===== src/rtl/otter_mem_align_ctrl.sv =====
// otter_mem_align_ctrl
// Access sequencer between the MEM stage and data port 2 of the OTTER memory.
// Accesses that fit inside one aligned word (and all MMIO accesses) pass straight
// through. RAM loads that cross a word boundary become two word reads merged into
// one result. RAM stores that cross a word boundary become a series of byte writes.
// The pipeline is stalled for the extra cycles.
//
// Ports:
//   i_clk, i_rst           clock, synchronous active-high reset
//   i_req_*                MEM-stage request (valid, we, addr, size, sign, wdata)
//   o_stall                hold the MEM stage (request stays stable while high)
//   o_rsp_valid/_rdata     load result, valid the cycle after the final read issue
//   o_misalign_err         one-cycle pulse on a rejected request
//   o_mem_*, i_mem_dout2   memory data port 2 (read data arrives one cycle after issue)
module otter_mem_align_ctrl #(
    parameter logic [31:0] IO_BASE = 32'h1100_0000
) (
    input  logic        i_clk,
    input  logic        i_rst,
    input  logic        i_req_valid,
    input  logic        i_req_we,
    input  logic [31:0] i_req_addr,
    input  logic [1:0]  i_req_size,
    input  logic        i_req_sign,
    input  logic [31:0] i_req_wdata,
    output logic        o_stall,
    output logic        o_rsp_valid,
    output logic [31:0] o_rsp_rdata,
    output logic        o_misalign_err,
    output logic [31:0] o_mem_addr2,
    output logic [31:0] o_mem_din2,
    output logic        o_mem_write2,
    output logic        o_mem_read2,
    output logic        o_mem_sign,
    output logic [1:0]  o_mem_size,
    input  logic [31:0] i_mem_dout2
);

    typedef enum logic [1:0] {S_IDLE = 2'd0, S_RD2 = 2'd1, S_WRB = 2'd2} state_t;

    state_t      r_state, w_next;
    logic [1:0]  r_ctx_off, r_ctx_size;
    logic        r_ctx_sign, r_ctx_io, r_ctx_split;
    logic [31:0] r_lo;
    logic [1:0]  r_cnt;
    logic        r_rsp_vld_p1;
    logic [31:0] r_waddr, r_wdata;
    logic [1:0]  r_wsize;

    logic [1:0]  w_off;
    logic [2:0]  w_nbytes, w_end;
    logic        w_is_io, w_bad, w_span;
    logic [1:0]  w_idx, w_last;
    logic [31:0] w_hi_sel, w_lo_sel;

    // Pick n bytes out of the {hi,lo} doubleword starting at byte off.
    function automatic logic [31:0] align_word(input logic [31:0] hi, input logic [31:0] lo,
                                               input logic [1:0] off);
        case (off)
            2'd0:    return lo;
            2'd1:    return {hi[7:0],  lo[31:8]};
            2'd2:    return {hi[15:0], lo[31:16]};
            default: return {hi[23:0], lo[31:24]};
        endcase
    endfunction

    // zext=1 selects zero extension (lbu/lhu); words are returned unchanged.
    function automatic logic [31:0] extend(input logic [31:0] v, input logic [1:0] size,
                                           input logic zext);
        case (size)
            2'd0:    return zext ? {24'h0, v[7:0]}  : {{24{v[7]}},  v[7:0]};
            2'd1:    return zext ? {16'h0, v[15:0]} : {{16{v[15]}}, v[15:0]};
            default: return v;
        endcase
    endfunction

    function automatic logic [7:0] pick_byte(input logic [31:0] v, input logic [1:0] idx);
        case (idx)
            2'd0:    return v[7:0];
            2'd1:    return v[15:8];
            2'd2:    return v[23:16];
            default: return v[31:24];
        endcase
    endfunction

    assign w_off    = i_req_addr[1:0];
    assign w_nbytes = (i_req_size == 2'd0) ? 3'd1 : (i_req_size == 2'd1) ? 3'd2 : 3'd4;
    assign w_end    = {1'b0, w_off} + w_nbytes;
    assign w_is_io  = (i_req_addr >= IO_BASE);
    // MMIO accesses are never split, so they must be naturally aligned.
    assign w_bad    = (i_req_size == 2'd3) ||
                      (w_is_io && ((i_req_size == 2'd1 && w_off[0]) ||
                                   (i_req_size == 2'd2 && w_off != 2'd0)));
    assign w_span   = !w_is_io && (w_end > 3'd4);
    // r_cnt holds the index of the byte written last cycle.
    assign w_idx    = r_cnt + 2'd1;
    assign w_last   = (r_wsize == 2'd2) ? 2'd3 : 2'd1;

    always_comb begin
        w_next         = r_state;
        o_stall        = 1'b0;
        o_misalign_err = 1'b0;
        o_mem_addr2    = 32'h0;
        o_mem_din2     = 32'h0;
        o_mem_write2   = 1'b0;
        o_mem_read2    = 1'b0;
        o_mem_sign     = 1'b0;
        o_mem_size     = 2'd0;
        case (r_state)
            S_IDLE: begin
                if (i_req_valid) begin
                    if (w_bad) begin
                        o_misalign_err = 1'b1;
                    end else if (i_req_we) begin
                        o_mem_write2 = 1'b1;
                        o_mem_addr2  = i_req_addr;
                        if (w_span) begin
                            o_mem_din2 = {24'h0, i_req_wdata[7:0]};
                            o_stall    = 1'b1;
                            w_next     = S_WRB;
                        end else begin
                            o_mem_din2 = i_req_wdata;
                            o_mem_size = i_req_size;
                            o_mem_sign = i_req_sign;
                        end
                    end else begin
                        o_mem_read2 = 1'b1;
                        o_mem_size  = 2'd2;
                        if (w_span) begin
                            o_mem_addr2 = {i_req_addr[31:2], 2'b00};
                            o_stall     = 1'b1;
                            w_next      = S_RD2;
                        end else if (w_is_io) begin
                            o_mem_addr2 = i_req_addr;
                            o_mem_size  = i_req_size;
                            o_mem_sign  = i_req_sign;
                        end else begin
                            // RAM load: fetch the raw word, align/extend on the response side.
                            o_mem_addr2 = i_req_addr;
                        end
                    end
                end
            end
            S_RD2: begin
                o_mem_read2 = 1'b1;
                o_mem_size  = 2'd2;
                o_mem_addr2 = {r_waddr[31:2], 2'b00} + 32'd4;
                w_next      = S_IDLE;
            end
            S_WRB: begin
                o_mem_write2 = 1'b1;
                o_mem_addr2  = r_waddr + {30'h0, w_idx};
                o_mem_din2   = {24'h0, pick_byte(r_wdata, w_idx)};
                if (w_idx == w_last) begin
                    w_next = S_IDLE;
                end else begin
                    o_stall = 1'b1;
                end
            end
            default: w_next = S_IDLE;
        endcase
        if (i_rst) begin
            // Nothing reaches memory while reset is held, including a WRB in flight.
            w_next         = S_IDLE;
            o_stall        = 1'b0;
            o_misalign_err = 1'b0;
            o_mem_write2   = 1'b0;
            o_mem_read2    = 1'b0;
        end
    end

    always_ff @(posedge i_clk) begin
        if (i_rst) begin
            r_state      <= S_IDLE;
            r_cnt        <= 2'd0;
            r_ctx_off    <= 2'd0;
            r_ctx_size   <= 2'd0;
            r_ctx_sign   <= 1'b0;
            r_ctx_io     <= 1'b0;
            r_ctx_split  <= 1'b0;
            r_lo         <= 32'h0;
            r_rsp_vld_p1 <= 1'b0;
        end else begin
            r_state      <= w_next;
            r_rsp_vld_p1 <= 1'b0;
            case (r_state)
                S_IDLE: begin
                    if (i_req_valid && !w_bad) begin
                        r_waddr <= i_req_addr;
                        if (i_req_we) begin
                            r_wdata <= i_req_wdata;
                            r_wsize <= i_req_size;
                            r_cnt   <= 2'd0;
                        end else begin
                            r_ctx_off    <= w_off;
                            r_ctx_size   <= i_req_size;
                            r_ctx_sign   <= i_req_sign;
                            r_ctx_io     <= w_is_io;
                            r_ctx_split  <= 1'b0;
                            r_rsp_vld_p1 <= !w_span;
                        end
                    end
                end
                S_RD2: begin
                    r_lo         <= i_mem_dout2;
                    r_ctx_split  <= 1'b1;
                    r_rsp_vld_p1 <= 1'b1;
                end
                S_WRB: r_cnt <= w_idx;
                default: ;
            endcase
        end
    end

    // ---- response stage: registered ctx/lo plus the memory read data ----
    assign w_hi_sel = r_ctx_split ? i_mem_dout2 : 32'h0;
    assign w_lo_sel = r_ctx_split ? r_lo : i_mem_dout2;

    always_comb begin
        o_rsp_valid = r_rsp_vld_p1;
        o_rsp_rdata = 32'h0;
        if (r_rsp_vld_p1) begin
            if (r_ctx_io) begin
                o_rsp_rdata = i_mem_dout2;
            end else begin
                o_rsp_rdata = extend(align_word(w_hi_sel, w_lo_sel, r_ctx_off), r_ctx_size, r_ctx_sign);
            end
        end
    end

endmodule


===== config.mk =====
export PLATFORM = ihp-sg13g2
export DESIGN_NAME = otter_mem_align_ctrl
export DESIGN_NICKNAME = d
export VERILOG_FILES = /design/src/rtl/otter_mem_align_ctrl.sv
export SDC_FILE = /design/constraint.sdc
export NUM_CORES = 1
export LEC_CHECK = 0
export BUFFER_PORTS_ARGS = -buffer_cell sg13g2_buf_2
export CAP_MARGIN = 20
export CORE_MARGIN = 20
export CORE_UTILIZATION = 61
export CTS_CLUSTER_DIAMETER = 100
export DETAILED_ROUTE_END_ITERATION = 10
export PLACE_DENSITY = 0.86
export SYNTH_ARGS = -nofsm -noshare
export SYNTH_HDL_FRONTEND = slang
export SYNTH_SLANG_ARGS = --single-unit

===== constraint.sdc =====
create_clock -name i_clk -period 3.9 [get_ports i_clk]
set_input_delay 0.195 -clock i_clk [delete_from_list [all_inputs] [get_ports i_clk]]
set_output_delay 0.195 -clock i_clk [all_outputs]
set_load 0.01 [all_outputs]

==> metrics.cfg, run 1 <==
[timing]
period_share_pct=69.2
worst_slew_pin_slew_ps=539
finalMaxSlewViolations=0
rsz0062_at_grt=no
drv_fanout=1
finalCriticalPeriod_ps=2700
fmax_mhz=370
hold_violations=0
relSlewSlack_pct=78.5
tns_ps=0
finalClockSkew_ps=9.22
setup_viol=0

[worst_setup_path]
cp_slowest_stage_delay_ps=220
path_class=reg -> out
cp_common_cell=buf_1
critPathRequiredTime_ps=3700
worstPathCellList=buf_1 -> buf_1 -> buf_1 -> buf_1 -> buf_1 -> buf_1 -> buf_1 -> mux2_1 -> a22oi_1 -> inv_1 -> a22oi_1 -> a21oi_1 -> buf_2
end_kind=output pin
crit_arrival_ps=2510
slowest_stage=buf_1
worst-path-max-fanout=8
rrSetupSlack_ps=2190
start_kind=flop

[power_and_ir_drop]
vdd_drop_max_uv=5080
power.switching_mw=0.634
clkPwrFrac_pct=28.9
combPwrFrac_pct=13.7
leakagePower_nw=466
intPower_mw=2.59
p_sw_share_pct=19.7
p_seq_share_pct=57.4
cellPowerDensity_mw_per_mm2=179

[routing]
first_pass_iters=4
num_vias=8116
ant_nets=0
vias_per_cell=6.19
wl_per_cell_um=26.7
wl_mm=35.0
drcViolationCount=0
drt_iter0_drc=599

[layout]
multiInputGateArea_mm2=0.00836
syn_to_final_growth_pct=21.4
seqCellArea_mm2=0.00539
drive_gt1_share_pct=17.4
nets=1414
fin_util_pct=76.6
fill_cells=1020
stdcell_count=1311
antenna_cells=0

[clock_tree]
ctsHoldBuffers=0
numCtsBuffers=17
cts-resized-gates=0
cts_setup_buffers=0
htree_levels=4
clk_path_buf_depth=2
cts_tree=built
clkSinkCount=110
cts.clk_slew.worst_paths_ps=30
cts_root_buffer=buf_8
clk_latency_ps=300

[global_route]
track_usage_pct=12.0
overflow=0
antenna_found_initial=0
grt_pass1_vias=8135
grt_pass1_wl_mm=54.5
grt_max_degree=17

[synthesis]
ys_ff_latch=110
yosysSeqAreaShare_pct=36.3
yosys_warnings=1
synth_cell_type_count=34
synth_area_leaders=dfrbpq_1 (36%), mux2_1 (12%), nand2_1 (7.0%), o21ai_1 (5.7%), a21oi_1 (5.3%)
synth_area_per_cell_um2=15.0
synth_top_area_share_pct=36.3
syn-instance-count=992
syn_area_mm2=0.0148
synth_top_cell_by_area=dfrbpq_1

[die]
design.core.area_mm2=0.0235
die_h_um=196
dieArea_mm2=0.0384
taps=0
initial_core_util_pct=63.1
rows=40
ios=207
dieWidth_um=196

[placement]
port_buffers=206
dp_hpwl_mm=28.3
dp_cells=1292
place.gp.congestion=0.634

[status]
status=complete, but fails checks
violations=max-fanout violations

[flow_run]
drv_cap=0

[worst_hold_path]
hold_class=in -> reg

==> path summary, 6_finish.rpt <==
kind                                   from                     to  cells after the start
setup / recovery  r_ctx_off[1]$_SDFFE_PP0P_        o_rsp_rdata[28]                     13
hold / removal                        i_rst  r_ctx_io$_SDFFE_PP0P_                      2
hold reg to reg        r_wdata[4]$_DFFE_PP_   r_wdata[4]$_DFFE_PP_                      2
setup reg to reg    r_state[1]$_SDFFE_PP0P_  r_waddr[19]$_DFFE_PP_                      6
==> cells by family after synthesis <==
logic type | Yosys count | share of synthesized area [%]
AO/OA/AOI/OAI | 239 | 15.8
multiplexers | 121 | 17.5
other | 1 | 0.0489
AND/OR/NAND/NOR | 357 | 20.6
XOR/XNOR | 25 | 2.45
flip-flops | 110 | 36.3
buffers and inverters | 139 | 7.33
==> sequential cells by signal, indices dropped and copies added, names as in the netlist <==
signal / count
o_rsp_valid: 1
r_cnt: 2
r_ctx_io: 1
r_ctx_off: 2
r_ctx_sign: 1
r_ctx_size: 2
r_ctx_split: 1
r_lo: 32
r_state: 2
r_waddr: 32
r_wdata: 32
r_wsize: 2
==> per-layer routing <==
| layer | GRT usage [%] | up-vias | wire length, um |
|---|---|---|---|
| Metal1 | - | 4095 | - |
| Metal2 | 29.9 | 3699 | 17200 |
| Metal3 | 19.1 | 322 | 15900 |
| Metal4 | 0.367 | 0 | 1940 |
| Metal5 | 0 | - | 0 |
==> power by group through the flow <==
stage / Combinational (mW) / Sequential [mW] / Clock (mW)
2_1_floorplan: 0.359 / 1.80 / 0
3_3_place_gp: 0.419 / 1.85 / 0
3_5_place_dp: 0.431 / 1.86 / 0
4_1_cts: 0.435 / 1.85 / 0.944
5_1_grt: 0.482 / 1.87 / 0.981
6_report: 0.441 / 1.85 / 0.933
==> critical path: cells and delay by family, from the launching register on <==
kind	cells	cell delay, ps
buf+inv	9	1500
mux	1	190
flops	1	190
compound gates	3	310
==> cell usage after synthesis, drive strengths merged <==
| cell type | instances |
|---|---|
| tiehi | 1 |
| nand3b | 7 |
| inv | 30 |
| and3 | 7 |
| and2 | 40 |
| nand4 | 10 |
| nor2 | 33 |
| nor2b | 34 |
| nand3 | 36 |
| o21ai | 93 |
| a21o | 6 |
| nand2 | 144 |
| xor2 | 13 |
| a221oi | 13 |
| nor4 | 3 |
| and4 | 6 |
| dfrbpq | 110 |
| or2 | 4 |
| nand2b | 14 |
| a22oi | 40 |
| nor3 | 18 |
| xnor2 | 12 |
| mux2 | 101 |
| or4 | 1 |
| mux4 | 20 |
| a21oi | 87 |
| buf | 109 |
==> per-stage QoR <==
step | setup WS (ps) | instance area, um2 | total power, mW | hold slack [ps]
final | 1200 | 18000 | 3.22 | 69.0
after global placement | 1680 | 17300 | 2.27 | 274
after CTS | 1230 | 18000 | 3.23 | 57.5
after global routing | 1020 | 18000 | 3.33 | 47.2
after floorplan | 2470 | 15600 | 2.16 | 262
after detailed placement | 1550 | 17300 | 2.29 | 284
==> cell type report <==
type / instances / area share [%]
sequential: 110 / 29.9
timing repair buffer: 300 / 14.2
tie: 110 / 4.43
inverter: 30 / 0.906
clock inverter: 2 / 0.0604
clock buffer: 17 / 4.16
multi-input combinational: 742 / 46.4
==> cells in the final DEF, fill, tap and decap left out, types with 7 or more instances in the layout <==
cell type | synthesis | routed
nand2_1 | 144 | 144
nand3_1 | 36 | 36
o21ai_1 | 93 | 93
nand4_1 | 10 | 10
buf_2 | 26 | 206
a221oi_1 | 13 | 13
xnor2_1 | 12 | 12
inv_1 | 30 | 32
buf_16 | 0 | 16
nor2b_1 | 34 | 34
tiehi | 1 | 110
and3_1 | 7 | 7
nor2_1 | 32 | 32
dfrbpq_1 | 110 | 110
xor2_1 | 13 | 13
buf_1 | 75 | 94
a22oi_1 | 40 | 40
nor3_1 | 16 | 16
nand3b_1 | 7 | 7
a21oi_1 | 86 | 86
mux2_1 | 101 | 101
nand2b_1 | 14 | 14
mux4_1 | 20 | 20
and2_1 | 40 | 40
No activity file was read; power rests on OpenSTA's default activity.
==> inputs of run 2 (changes only) <==
--- a/config.mk
+++ b/config.mk
@@ -8,10 +8,10 @@
 export BUFFER_PORTS_ARGS = -buffer_cell sg13g2_buf_2
 export CAP_MARGIN = 20
 export CORE_MARGIN = 20
-export CORE_UTILIZATION = 61
+export CORE_UTILIZATION = 51
 export CTS_CLUSTER_DIAMETER = 100
 export DETAILED_ROUTE_END_ITERATION = 10
-export PLACE_DENSITY = 0.86
+export PLACE_DENSITY = 0.76
 export SYNTH_ARGS = -nofsm -noshare
 export SYNTH_HDL_FRONTEND = slang
 export SYNTH_SLANG_ARGS = --single-unit
==> constraint.sdc (replaced) <==
create_clock -name i_clk -period 2.3 [get_ports i_clk]
set_input_delay 0.115 -clock i_clk [delete_from_list [all_inputs] [get_ports i_clk]]
set_output_delay 0.115 -clock i_clk [all_outputs]
set_load 0.01 [all_outputs]
==> run 2 against run 1 <==
The run still ends with max-fanout violations unresolved. Sequential share of layout area fell by 1.3 points. Total power grew 71%. Final cell count rose by 4.0%. First-iteration DRC count down 29%. Count of clock-buffer cells in the layout unchanged. Design area is 4.5% higher. Clock power up 69%. Flip-flop and latch count stayed put. Sequential power rose by 69%. Critical path depth is 2 lower. Hold slack lost 50 ps. Critical endpoint is now o_mem_addr2[11].
==> metrics.cfg, run 2 (synthesized netlist as in run 1, its figures left out) <==
[routing]
metal2Wirelength_mm=18.6  ; +8.3%
route.metal3.wl_mm=16.1  ; +1.7%
ant_nets=0  ; unchanged
drcViolationCount=0  ; unchanged
top_layer=Metal5
first_pass_iters=4  ; unchanged
drt_iter0_drc=428  ; -29%
wl_mm=35.8  ; +2.4%
vias_per_cell=5.93  ; -4.2%
metal4_length_mm=1.06  ; -46%
wl_per_cell_um=26.3  ; -1.5%
num_vias=8081  ; -0.43%

[power_and_ir_drop]
leakagePower_nw=714  ; +53%
cellPowerDensity_mw_per_mm2=293  ; +64%
vdd_drop_max_uv=7600  ; +50%

[worst_setup_path]
cp_slowest_stage_delay_ps=360  ; +140 ps
start_kind=input pin
crit_family=buffers and inverters
end_kind=output pin
cp_common_cell=buf_2
worstPathCellList=dlygate4sd3_1 -> buf_2 -> nor4_1 -> o21ai_1 -> a21oi_2 -> and2_1 -> buf_2 -> buf_1 -> a22oi_1 -> o21ai_1 -> buf_2
path_class=in -> out
worst-path-max-fanout=8  ; unchanged
critPathRequiredTime_ps=2180  ; -1520 ps
slowest_stage=dlygate4sd3_1
crit_arrival_ps=2080  ; -430 ps
path_buf_inv=5  ; -4

[clock_tree]
clk_path_buf_depth=2  ; unchanged
numCtsBuffers=17  ; unchanged
clk_latency_ps=300  ; about the same
cts_root_buffer=buf_8
clkSinkCount=110  ; unchanged
cts_setup_buffers=0  ; unchanged
cts_tree=built
cts.clk_slew.worst_paths_ps=30  ; about the same
htree_levels=4  ; unchanged

[layout]
nets=1466  ; +3.7%
syn_to_final_growth_pct=26.9
layout_commonest_cell=buf_2
drive_gt1_share_pct=16.9  ; -0.44 points
top_regs=r_lo: 32 flops, r_waddr: 32 flops, r_wdata: 32 flops
layout_common_cells=buf_2 (209), nand2_1 (144), dfrbpq_1 (110), tiehi (110), mux2_1 (101)
antenna_cells=0  ; unchanged
fill_cells=1434  ; +41%

[timing]
finalMaxSlewViolations=0  ; unchanged
finalCriticalPeriod_ps=2190
fmax_mhz=456
period_share_pct=95.3
finalClockSkew_ps=3.71  ; -5.51 ps
worst_slew_pin_slew_ps=453  ; -86.5 ps
hold_violations=0  ; unchanged
rsz0062_at_grt=no
relSlewSlack_pct=81.9  ; +3.5 points
tns_ps=0  ; unchanged
drv_fanout=1  ; unchanged
setup_viol=0  ; unchanged
whs_ps=18.6  ; -50.4 ps

[status]
violations=max-fanout violations
status=complete, but fails checks

[die]
ios=207  ; unchanged
taps=0  ; unchanged
rows=44  ; +10%
dieWidth_um=211  ; +7.5%
die_h_um=211  ; +7.5%
initial_core_util_pct=52.4  ; -11 points
dieArea_mm2=0.0443  ; +15%
design.core.area_mm2=0.0283  ; +21%

[flow_run]
drv_cap=0  ; unchanged

[global_route]
antenna_found_initial=0  ; unchanged
grt_pass1_vias=8202  ; +0.82%
track_usage_pct=10.6  ; -1.4 points
overflow=0  ; unchanged
grt_max_degree=17  ; unchanged
grt_pass1_wl_mm=55.5  ; +1.7%

[worst_hold_path]
hold_class=in -> reg

[placement]
dp_hpwl_mm=28.4  ; +0.43%
place.gp.congestion=0.570  ; -10%
port_buffers=206  ; unchanged

-- run 2: area by class of cell --
cell class                      instances  area (um2)  share of cell area (%)
Tie cell                              110         798                    4.24
Multi-Input combinational cell        742        8360                    44.4
Timing Repair Buffer                  352        3370                    17.9
Clock buffer                           17         749                    3.98
Inverter                               30         163                   0.867
Sequential cell                       110        5390                    28.6
Clock inverter                          2        10.9                  0.0578
-- run 2: worst paths after layout --
check / depth (start not counted) / from / to / slack, ps
worst max register to register: 7 / r_state[0]$_SDFFE_PP0P_ / r_lo[0]$_SDFFE_PP0P_ / 630
worst min-delay path: 3 / i_mem_dout2[2] / r_lo[2]$_SDFFE_PP0P_ / 20
worst min register to register: 2 / r_wdata[7]$_DFFE_PP_ / r_wdata[7]$_DFFE_PP_ / 290
worst max-delay path: 11 / i_req_addr[25] / o_mem_addr2[11] / 110
-- run 2: repair_timing --
| action | 4_1_cts | 5_1_grt |
|---|---|---|
| hold buffers | 42 | 6 |
| gates resized for setup | 0 | 1 |
| endpoints found under the hold margin | 44 | 6 |
| setup endpoints to repair | 0 | 1 |
-- run 2: routing by layer --
metal   vias to the layer above  track usage [%]
Metal1                     4198                -
Metal2                     3668             26.6
Metal3                      211             17.0
Metal4                        4           0.0597
Metal5                        -                0
-- run 2: worst register-to-register path, delay by kind of cell, from the launching register on --
family / cells / stage delay (ps)
buf+inv: 4 / 760
compound gates: 1 / 80
flops: 1 / 210
simple gates: 2 / 480
-- run 2: report_power, final --
group          internal (mW)  switching (mW)
clock network           1.04           0.540
logic                  0.437           0.362
registers               2.95           0.174
total                   4.43            1.08
-- run 2: per-stage QoR --
stage | area, um2 | utilization, % | instances | worst slack [ps] | power [mW]
after global placement | 17300 | 61.0 | 1296 | 522 | 3.86
final | 18800 | 66.5 | 1363 | 108 | 5.51
after CTS | 18700 | 66.1 | 1357 | 203 | 5.52
after global routing | 18800 | 66.5 | 1363 | 13.6 | 5.70
after floorplan | 15600 | - | 1101 | 953 | 3.66
after detailed placement | 17300 | 61.0 | 1296 | 506 | 3.88
==> inputs of run 3 (changes only) <==
--- a/config.mk
+++ b/config.mk
@@ -5,9 +5,9 @@
 export SDC_FILE = /design/constraint.sdc
 export NUM_CORES = 1
 export LEC_CHECK = 0
+export ABC_AREA = 1
 export BUFFER_PORTS_ARGS = -buffer_cell sg13g2_buf_2
 export CAP_MARGIN = 20
-export CORE_MARGIN = 20
 export CORE_UTILIZATION = 51
 export CTS_CLUSTER_DIAMETER = 100
 export DETAILED_ROUTE_END_ITERATION = 10
==> run 3 against run 2 <==
The run still ends with max-fanout violations unresolved. Worst setup slack better by 220 ps. Design area hardly changed. Flip-flop and latch count stayed put. Synthesized area is 0.39% lower. Global-route usage is 1.2 points higher. Combinational power is 2.6% higher. Via count is 15% higher. Largest power group unchanged.
==> metrics.cfg, run 3 <==
[synthesis]
yosys_warnings=1  ; unchanged
synth_cell_type_count=31  ; -8.8%
muxShareOfSynthArea_pct=1.35  ; -16 points
syn_area_mm2=0.0148  ; -0.39%
synth_comb_area_leader=simple AND/OR/NAND/NOR gates
synth_compound_area_share_pct=20.1  ; +4.3 points
yosysMostFrequentCell=nand2_1
yosysSeqAreaShare_pct=36.5  ; +0.14 points
synth_top_area_share_pct=36.5  ; +0.14 points
synth_top_cell_by_area=dfrbpq_1
syn-instance-count=1220  ; +23%
synth_common_cells=nand2_1 (233), o21ai_1 (163), inv_1 (138)
ys_ff_latch=110  ; unchanged
synth_area_leaders=dfrbpq_1 (36%), nand2_1 (11%), o21ai_1 (10%), a21oi_1 (6.5%), nor2_1 (6.0%)
synth_area_per_cell_um2=12.1  ; -19%
synthSimpleGateAreaFrac_pct=31.0  ; +10 points
synthXorXnorAreaFrac_pct=0.295  ; -2.2 points
synth_flop_cell=dfrbpq_1

[placement]
dp_hpwl_mm=30.6  ; +7.7%
place.gp.congestion=0.581  ; +1.9%
place_ws_ps=655  ; +149 ps
port_buffers=206  ; unchanged

[global_route]
antenna_found_initial=0  ; unchanged
overflow=0  ; unchanged
track_usage_pct=11.8  ; +1.2 points
grt_pass1_wl_mm=58.3  ; +5.2%
grt_max_degree=17  ; unchanged
grt_pass1_vias=8971  ; +9.4%

[timing]
tns_ps=0  ; unchanged
finalMaxSlewViolations=0  ; unchanged
hold_violations=0  ; unchanged
rsz0062_at_grt=no
setup_viol=0  ; unchanged
fmax_mhz=506  ; +11%
period_share_pct=86.0  ; -9.4 points
finalClockSkew_ps=4.26  ; +0.552 ps
finalWorstSetupSlack_ps=323  ; +215 ps
relSlewSlack_pct=84.8  ; +2.9 points
worst_slew_pin_slew_ps=380  ; -72.8 ps
whs_ps=18.8  ; +0.197 ps
finalCriticalPeriod_ps=1980  ; -215 ps
drv_fanout=1  ; unchanged

[clock_tree]
clk_latency_ps=300  ; about the same
clkSinkCount=110  ; unchanged
clk_path_buf_depth=2  ; unchanged
cts_tree=built
cts.clk_slew.worst_paths_ps=30  ; about the same
htree_levels=4  ; unchanged
numCtsBuffers=17  ; unchanged
cts_setup_buffers=0  ; unchanged
cts_root_buffer=buf_8

[worst_setup_path]
r2r-end=r_lo[19]$_SDFFE_PP0P_
reg2reg_from=r_state[0]$_SDFFE_PP0P_
worst-path-max-fanout=8  ; unchanged
crit_arrival_ps=1860  ; -220 ps
path_class=reg -> out
rrSetupSlack_ps=660  ; +30 ps
start_kind=flop
end_kind=output pin
critPathRequiredTime_ps=2180  ; about the same
ff2ff_path_depth=10  ; +3

[routing]
route.metal3.wl_mm=16.2  ; +0.44%
metal4_length_mm=2.24  ; +110%
wl_mm=38.0  ; +5.9%
num_vias=9293  ; +15%
vias_per_cell=5.76  ; -2.9%
ant_nets=0  ; unchanged
metal2Wirelength_mm=19.5  ; +4.9%
drcViolationCount=0  ; unchanged
drt_iter0_drc=679  ; +59%
first_pass_iters=5  ; +1
wl_per_cell_um=23.5  ; -11%

[die]
die_h_um=205  ; -2.5%
ios=207  ; unchanged
rows=44  ; unchanged
taps=0  ; unchanged
dieWidth_um=205  ; -2.5%
design.core.area_mm2=0.0283  ; -0.28%
initial_core_util_pct=52.3  ; -0.058 points
dieArea_mm2=0.0421  ; -5.0%

[layout]
top_regs=r_lo: 32 flops, r_waddr: 32 flops, r_wdata: 32 flops
antenna_cells=0  ; unchanged
syn_to_final_growth_pct=27.4
nets=1717  ; +17%
layout_commonest_cell=nand2_1
drive_gt1_share_pct=16.7  ; -0.28 points
fill_cells=1498  ; +4.5%
layout_common_cells=nand2_1 (233), buf_2 (208), o21ai_1 (163)

[power_and_ir_drop]
cellPowerDensity_mw_per_mm2=292  ; -0.23%
leakagePower_nw=694  ; -2.8%
vdd_drop_max_uv=7780  ; +2.4%

[status]
status=complete, but fails checks
violations=max-fanout violations

[flow_run]
drv_cap=0  ; unchanged

[worst_hold_path]
hold_start=i_req_we
hold_class=in -> reg
min_path_cells=2  ; -1
worstHoldEndpoint=r_state[0]$_SDFFE_PP0P_

-- run 3: cell count changes after synthesis, sizes merged, moves of 20 or more --
cell,previous run,this run
nand3,36,61
nand2,144,245
a21oi,87,107
mux2,101,11
and2,40,4
nor3,18,77
nor2b,34,5
mux4,20,0
nor2,33,130
o21ai,93,163
inv,30,147
buf,109,78
-- run 3: routing by layer --
metal	global-route usage [%]	part of all wire [%]
Metal5	0	0.011
Metal2	30.3	51
Metal3	18.1	43
Metal4	0.295	5.9
-- run 3: worst max path at each step --
stage	slack (ps)	start	end
after floorplan	1150	r_ctx_off[1]$_SDFFE_PP0P_	o_rsp_rdata[20]
after global placement	690	r_ctx_split$_SDFFE_PP0P_	o_rsp_rdata[22]
after detailed placement	660	r_ctx_split$_SDFFE_PP0P_	o_rsp_rdata[22]
after CTS	320	r_ctx_split$_SDFFE_PP0P_	o_rsp_rdata[22]
after global routing	150	r_ctx_split$_SDFFE_PP0P_	o_rsp_rdata[22]
final	320	r_ctx_split$_SDFFE_PP0P_	o_rsp_rdata[22]
-- run 3: cell families after synthesis --
kind of cell           after synthesis
AO/OA/AOI/OAI                      315
other                                1
XOR/XNOR                             3
flip-flops                         110
AND/OR/NAND/NOR                    555
multiplexers                        11
buffers and inverters              225
-- run 3: area by class of cell --
class                           count  area, um2  share of cell area [%]
Clock buffer                       17        749                    3.98
Clock inverter                      2       10.9                  0.0578
Inverter                          147        824                    4.38
Multi-Input combinational cell    884       7800                    41.4
Sequential cell                   110       5390                    28.6
Tie cell                          110        798                    4.24
Timing Repair Buffer              344       3260                    17.3
-- run 3: what timing repair did --
action / 4_1_cts / 5_1_grt
gates resized for setup: 0 / 0
endpoints found under the hold margin: 42 / 2
setup endpoints to repair: 0 / 0
hold buffers: 40 / 2
-- run 3: per-stage QoR --
step	instances	total power, mW	instance area, um2	utilization [%]
floorplan	1329	3.58	15600	-
global placement	1553	3.85	17400	61.5
detailed placement	1553	3.87	17400	61.5
CTS	1612	5.51	18800	66.5
global route	1614	5.70	18800	66.6
finish	1614	5.49	18800	66.6
-- run 3: worst max-delay path, stage by stage (launching register included) --
cell and delay [ps]:
dfrbpq_1 280, buf_1 190, o21ai_1 150, nand2_1 60, nand4_1 150, and2_1 130
buf_1 140, buf_1 170, nor3_1 150, nor2_1 60, buf_2 90
-- run 3: power breakdown --
group | internal, mW | switching (mW) | total, mW
Sequential | 2.95 | 0.141 | 3.09
Clock | 1.04 | 0.542 | 1.59
Combinational | 0.338 | 0.483 | 0.821
Total | 4.33 | 1.17 | 5.49
